**src/rtl/aes_pkg.sv**
```systemverilog
// Shared AES types, the forward S-box, round constants and word helpers.
// Used by the key schedule and the cipher round datapaths.
package aes_pkg;

    typedef logic [127:0] round_key_t;
    typedef logic [31:0]  aes_word_t;

    typedef enum logic [1:0] {
        ST_IDLE,
        ST_LOAD,
        ST_GEN
    } ke_state_t;

    localparam logic [7:0] SBOX [0:255] = '{
        8'h63, 8'h7c, 8'h77, 8'h7b, 8'hf2, 8'h6b, 8'h6f, 8'hc5, 8'h30, 8'h01, 8'h67, 8'h2b, 8'hfe, 8'hd7, 8'hab, 8'h76,
        8'hca, 8'h82, 8'hc9, 8'h7d, 8'hfa, 8'h59, 8'h47, 8'hf0, 8'had, 8'hd4, 8'ha2, 8'haf, 8'h9c, 8'ha4, 8'h72, 8'hc0,
        8'hb7, 8'hfd, 8'h93, 8'h26, 8'h36, 8'h3f, 8'hf7, 8'hcc, 8'h34, 8'ha5, 8'he5, 8'hf1, 8'h71, 8'hd8, 8'h31, 8'h15,
        8'h04, 8'hc7, 8'h23, 8'hc3, 8'h18, 8'h96, 8'h05, 8'h9a, 8'h07, 8'h12, 8'h80, 8'he2, 8'heb, 8'h27, 8'hb2, 8'h75,
        8'h09, 8'h83, 8'h2c, 8'h1a, 8'h1b, 8'h6e, 8'h5a, 8'ha0, 8'h52, 8'h3b, 8'hd6, 8'hb3, 8'h29, 8'he3, 8'h2f, 8'h84,
        8'h53, 8'hd1, 8'h00, 8'hed, 8'h20, 8'hfc, 8'hb1, 8'h5b, 8'h6a, 8'hcb, 8'hbe, 8'h39, 8'h4a, 8'h4c, 8'h58, 8'hcf,
        8'hd0, 8'hef, 8'haa, 8'hfb, 8'h43, 8'h4d, 8'h33, 8'h85, 8'h45, 8'hf9, 8'h02, 8'h7f, 8'h50, 8'h3c, 8'h9f, 8'ha8,
        8'h51, 8'ha3, 8'h40, 8'h8f, 8'h92, 8'h9d, 8'h38, 8'hf5, 8'hbc, 8'hb6, 8'hda, 8'h21, 8'h10, 8'hff, 8'hf3, 8'hd2,
        8'hcd, 8'h0c, 8'h13, 8'hec, 8'h5f, 8'h97, 8'h44, 8'h17, 8'hc4, 8'ha7, 8'h7e, 8'h3d, 8'h64, 8'h5d, 8'h19, 8'h73,
        8'h60, 8'h81, 8'h4f, 8'hdc, 8'h22, 8'h2a, 8'h90, 8'h88, 8'h46, 8'hee, 8'hb8, 8'h14, 8'hde, 8'h5e, 8'h0b, 8'hdb,
        8'he0, 8'h32, 8'h3a, 8'h0a, 8'h49, 8'h06, 8'h24, 8'h5c, 8'hc2, 8'hd3, 8'hac, 8'h62, 8'h91, 8'h95, 8'he4, 8'h79,
        8'he7, 8'hc8, 8'h37, 8'h6d, 8'h8d, 8'hd5, 8'h4e, 8'ha9, 8'h6c, 8'h56, 8'hf4, 8'hea, 8'h65, 8'h7a, 8'hae, 8'h08,
        8'hba, 8'h78, 8'h25, 8'h2e, 8'h1c, 8'ha6, 8'hb4, 8'hc6, 8'he8, 8'hdd, 8'h74, 8'h1f, 8'h4b, 8'hbd, 8'h8b, 8'h8a,
        8'h70, 8'h3e, 8'hb5, 8'h66, 8'h48, 8'h03, 8'hf6, 8'h0e, 8'h61, 8'h35, 8'h57, 8'hb9, 8'h86, 8'hc1, 8'h1d, 8'h9e,
        8'he1, 8'hf8, 8'h98, 8'h11, 8'h69, 8'hd9, 8'h8e, 8'h94, 8'h9b, 8'h1e, 8'h87, 8'he9, 8'hce, 8'h55, 8'h28, 8'hdf,
        8'h8c, 8'ha1, 8'h89, 8'h0d, 8'hbf, 8'he6, 8'h42, 8'h68, 8'h41, 8'h99, 8'h2d, 8'h0f, 8'hb0, 8'h54, 8'hbb, 8'h16
    };

    localparam logic [7:0] RCON [1:10] = '{
        8'h01, 8'h02, 8'h04, 8'h08, 8'h10, 8'h20, 8'h40, 8'h80, 8'h1b, 8'h36
    };

    function automatic aes_word_t rot_word(input aes_word_t w);
        return {w[23:0], w[31:24]};
    endfunction

endpackage

```
**src/rtl/aes_sub_word.sv**
```systemverilog
// SubWord: four parallel S-box lookups on a 32-bit word, purely combinational.
// Also instanced four-wide by the cipher SubBytes stage.
module aes_sub_word
    import aes_pkg::*;
(
    input  logic [31:0] word_in,
    output logic [31:0] word_out
);

    assign word_out = {SBOX[word_in[31:24]], SBOX[word_in[23:16]],
                       SBOX[word_in[15:8]],  SBOX[word_in[7:0]]};

endmodule

```
**src/rtl/aes_key_expand.sv**
```systemverilog
// AES-128 key schedule: streams RK0..RK10 one per cycle after start and keeps
// all eleven keys in a register file with a registered random-access read port.
module aes_key_expand
    import aes_pkg::*;
#(
    parameter int NR    = 10,
    parameter int KEY_W = 128
) (
    input  logic             clk,
    input  logic             rst,
    input  logic             start,
    input  logic [KEY_W-1:0] key_in,
    output logic             busy,
    output logic             rk_valid,
    output logic [3:0]       rk_idx,
    output logic [KEY_W-1:0] rk_out,
    output logic             done,
    output logic             keys_ready,
    input  logic [3:0]       rd_idx,
    output logic [KEY_W-1:0] rd_key
);

    if (NR != 10 || KEY_W != 128) begin : g_bad_param
        $error("aes_key_expand supports only NR=10 and KEY_W=128");
    end

    localparam logic [3:0] LAST_ROUND = 4'(NR);

    ke_state_t        state, state_next;
    logic [3:0]       r;
    logic             accept;
    logic             emit;
    logic             last_gen;
    logic [3:0]       emit_idx;
    logic [KEY_W-1:0] emit_key;
    logic [KEY_W-1:0] next_key;
    logic [KEY_W-1:0] rf [0:NR];

    logic [31:0] sub_rot;
    logic [31:0] t_word;
    logic [31:0] n0, n1, n2, n3;
    logic [7:0]  rcon_byte;

    // The previous key is always the streamed output register, so one cone suffices.
    aes_sub_word u_sub_word (
        .word_in  (rot_word(rk_out[31:0])),
        .word_out (sub_rot)
    );

    always_comb begin
        rcon_byte = (r >= 4'd1 && r <= LAST_ROUND) ? RCON[r] : 8'h00;
        t_word    = sub_rot ^ {rcon_byte, 24'h0};
        n0        = rk_out[127:96] ^ t_word;
        n1        = rk_out[95:64]  ^ n0;
        n2        = rk_out[63:32]  ^ n1;
        n3        = rk_out[31:0]   ^ n2;
        next_key  = {n0, n1, n2, n3};
    end

    // NOTE: every always_comb output gets a default first, so no path can infer a latch.
    always_comb begin
        state_next = state;
        accept     = 1'b0;
        emit       = 1'b0;
        emit_idx   = r;
        emit_key   = next_key;
        case (state)
            ST_IDLE: begin
                if (start) begin
                    accept     = 1'b1;
                    state_next = ST_LOAD;
                end
            end
            ST_LOAD: begin
                emit       = 1'b1;
                emit_idx   = 4'd0;
                emit_key   = key_in;
                state_next = ST_GEN;
            end
            ST_GEN: begin
                emit = 1'b1;
                if (r == LAST_ROUND) state_next = ST_IDLE;
            end
            default: state_next = ST_IDLE;
        endcase
    end

    assign last_gen = (state == ST_GEN) && (r == LAST_ROUND);

    // NOTE: sequential state uses non-blocking assignments so every register samples pre-edge values.
    always_ff @(posedge clk) begin
        if (rst) begin
            state      <= ST_IDLE;
            r          <= 4'd0;
            busy       <= 1'b0;
            rk_valid   <= 1'b0;
            rk_idx     <= 4'd0;
            rk_out     <= '0;
            done       <= 1'b0;
            keys_ready <= 1'b0;
            rd_key     <= '0;
        end else begin
            state    <= state_next;
            busy     <= (state != ST_IDLE);
            rk_valid <= emit;
            done     <= last_gen;
            if (emit) begin
                rk_out <= emit_key;
                rk_idx <= emit_idx;
            end
            if (state == ST_LOAD)      r <= 4'd1;
            else if (last_gen)         r <= 4'd0;
            else if (state == ST_GEN)  r <= r + 4'd1;
            if (accept)                keys_ready <= 1'b0;
            else if (last_gen)         keys_ready <= 1'b1;
            rd_key <= (rd_idx <= LAST_ROUND) ? rf[rd_idx] : '0;
        end
    end

    // NOTE: the key store is deliberately not reset; keys_ready tells consumers when it is valid.
    always_ff @(posedge clk) begin
        if (emit) rf[emit_idx] <= emit_key;
    end

endmodule

```
**config.mk**
```make
export PLATFORM = ihp-sg13g2
export DESIGN_NAME = aes_key_expand
export DESIGN_NICKNAME = d
export VERILOG_FILES = /design/src/rtl/aes_pkg.sv /design/src/rtl/aes_sub_word.sv /design/src/rtl/aes_key_expand.sv
export SDC_FILE = /design/constraint.sdc
export NUM_CORES = 2
export LEC_CHECK = 0
export BUFFER_PORTS_ARGS = -buffer_cell sg13g2_buf_1
export CORE_UTILIZATION = 44
export DETAILED_ROUTE_END_ITERATION = 7
export GPL_ROUTABILITY_DRIVEN = 0
export MAX_ROUTING_LAYER = Metal4
export PLACE_DENSITY_LB_ADDON = 0.25
export SLEW_MARGIN = 20
export SYNTH_ARGS = -nofsm -noshare
export SYNTH_HDL_FRONTEND = slang
export SYNTH_SLANG_ARGS = --single-unit
export TNS_END_PERCENT = 30
```
**constraint.sdc**
```tcl
create_clock -name clk -period 2.6 [get_ports clk]
set_clock_uncertainty 0.2 [all_clocks]
set_input_delay 0.26 -clock clk [delete_from_list [all_inputs] [get_ports clk]]
set_output_delay 0.26 -clock clk [all_outputs]
set_load 0.01 [all_outputs]
```
==> reports/qor.csv <==
metric;value;unit
status;finished, violations left;
violations;DRC, fanout limit, setup timing;
grt_use_total;0.204;
multi_input_area;77500;um^2
wl_per_cell;38.5;um
r2r-start;rk_out[2];
path_max_fanout;8;
worst-setup-path-type;reg -> reg;
ys_seq_area_frac;0.474;
crit_arrival;2.92;ns
path_clk_slew;0.03;ns
clock_sinks;1678;
grt_max_degree;17;
hold_path_class;reg -> reg;
port_buffers;398;
drv_fanout;1;
grt_pass1_wl;743000;um
cts_tree;done;
start_kind;flop;
pre_cts_ws;-0.569;ns
rows;165;
reg2reg_slack;-0.20;ns
viasPerCell;6.57;
die_x;663;um
nets;14000;
die_area;439000;um^2
synth_warnings;1;
avgSynthCellArea;17.3;um^2
pwr_density_cell;409;nW/um^2
fin_ws;-0.202;ns
worst_slew_pin_slew;0.599;ns
synth_area;173000;um^2
slew_headroom;0.761;
initial_utilization;0.443;
clk_root_buffer_cell;buf_16;
hpwl;430000;um
antenna_found_initial;4;
final_common_cell;buf_1;
hold_depth;2;
grt_pass1_vias;87800;
setup_viol;395;
syn_inst;10000;
hold_viol;0;
ir_drop;18.5;mV
layout_common_cells;buf_1, o21ai_1, tiehi, dfrbpq_1, nand2_1;
period_needed;2.80;ns
area_growth_syn_to_layout;26.7;%
reg2reg_depth;19;
num_io_pins;399;
final_antenna_net_count;0;
vias;90900;
finalCritPeriodShare;1.08;
clk_latency;0.51;ns
dr.first_iter.drc_count;9944;
max_freq;357;MHz
synth_cell_types;41;
power_leakage;12300;nW
synth_seq_cells;1678;
whs;0.0788;ns
finalWirelength;532000;um
core;391000;um^2
htree_levels;5;
end_kind;flop;
startpoint;rk_out[2];
fillers;20800;
cap_viol_max_count;0;
drt_first_pass_iters;8;
numCtsBuffers;259;
die_y;663;um
grt_overflow;0;
crit_end;rf[8][12];
clock_path_buffers;4;
reg2reg_to;rf[8][12];
synth_flop_cell;dfrbpq_1;
ff_latch_area;82300;um^2
total_power;0.0899;W
remaining_drc_errors;4;
final_layout_size_suffix_gt1_frac;0.117;
rsz0062_at_grt;true;
drv_slew;0;
worst_ep_required_time;2.72;ns
taps;0;
[sequential cells by signal, indices dropped and copies added (netlist names)]
| name | flops |
|---|---|
| keys_ready | 1 |
| rk_idx | 4 |
| rk_out | 128 |
| rf | 1408 |
| rk_valid | 1 |
| state | 2 |
| busy | 1 |
| r | 4 |
| rd_key | 128 |
| done | 1 |
[cell usage after synthesis, types with 113 or more instances]
library cell  instances  area, um^2
nand2_1            1627       11800
buf_2               263        2390
mux4_1              386       14700
a21oi_1             586        5320
nor2_1              399        2900
nor2b_1             240        2180
o21ai_1            1895       17200
nand3_1             131        1190
nand2b_1            171        1550
a21o_1              113        1440
buf_1               757        5490
buf_4               187        2710
a22oi_1             190        2060
dfrbpq_1           1678       82200
buf_8               123        2900
a221oi_1            207        3000
mux2_1              240        4350
and2_1              113        1030
xnor2_1             206        2990
[how the worst min path moves through the flow]
stage	start	to	slack (ns)
global placement	rf[1][22]	rf[1][22]	0.07
detailed placement	rf[4][65]	rf[4][65]	0.08
global route	rf[1][116]	rf[1][116]	0.09
finish	rf[9][28]	rf[9][28]	0.08
floorplan	rf[2][0]	rf[2][0]	0.06
CTS	key_in[107]	rf[0][107]	0.03
[cell type report]
| cell class | count | area share |
|---|---|---|
| diodes | 3 | 0.0000743 |
| clock buffers | 273 | 0.0564 |
| clock inverters | 2 | 0.0000496 |
| inverters | 69 | 0.00199 |
| multi-input cells | 6919 | 0.353 |
| flip-flops and latches | 1678 | 0.374 |
| tie cells | 1678 | 0.0554 |
| repair buffers | 3213 | 0.159 |
[layer usage]
layer   GRT usage  routed length [um]  vias to the layer above
Metal1          -                   -                    42500
Metal2      0.320              227000                    42600
Metal3      0.265              259000                     5819
Metal4     0.0120               46300                        0
Metal5          -                   0                        -
[worst max-delay path, cell delays in order, from the launching register on]
cell and delay [ns]:
dfrbpq_2 0.23, buf_16 0.10, buf_16 0.07, buf_16 0.07
buf_16 0.07, nor2b_2 0.09, buf_2 0.08, o21ai_1 0.08
nand2_1 0.07, a221oi_1 0.21, nor3_1 0.09, o21ai_1 0.31
buf_4 0.21, buf_1 0.08, xnor2_1 0.11, buf_8 0.12
xnor2_1 0.10, buf_8 0.12, buf_16 0.08, o21ai_1 0.10
[report_power, final]
part | internal, W | switching (W)
registers | 0.0380 | 0.00142
clock network | 0.0153 | 0.00809
logic | 0.0127 | 0.0144
[cell families after synthesis]
group,share of synthesized area
flip-flops,0.474
XOR/XNOR,0.0228
AND/OR/NAND/NOR,0.141
AO/OA/AOI/OAI,0.168
buffers and inverters,0.0846
other,0.0000419
multiplexers,0.110
[repair_timing]
action / 4_1_cts / 5_1_grt
hold buffers: 131 / 0
setup buffers: 73 / 197
setup endpoints to repair: 925 / 1108
pin swaps: 103 / 283
hold endpoints to repair: 244 / 0
gates resized for setup: 242 / 502
[through the flow]
| step | util | cell area (um^2) | std cells | TNS, ns |
|---|---|---|---|---|
| floorplan | - | 186000 | 11700 | 0 |
| global placement | 0.508 | 199000 | 13200 | -114.89 |
| detailed placement | 0.508 | 199000 | 13200 | -136.44 |
| CTS | 0.550 | 215000 | 13700 | -3.05 |
| global route | 0.561 | 220000 | 13800 | -48.06 |
| finish | 0.561 | 220000 | 13800 | -22.13 |
(Power assumes the default switching activity.)
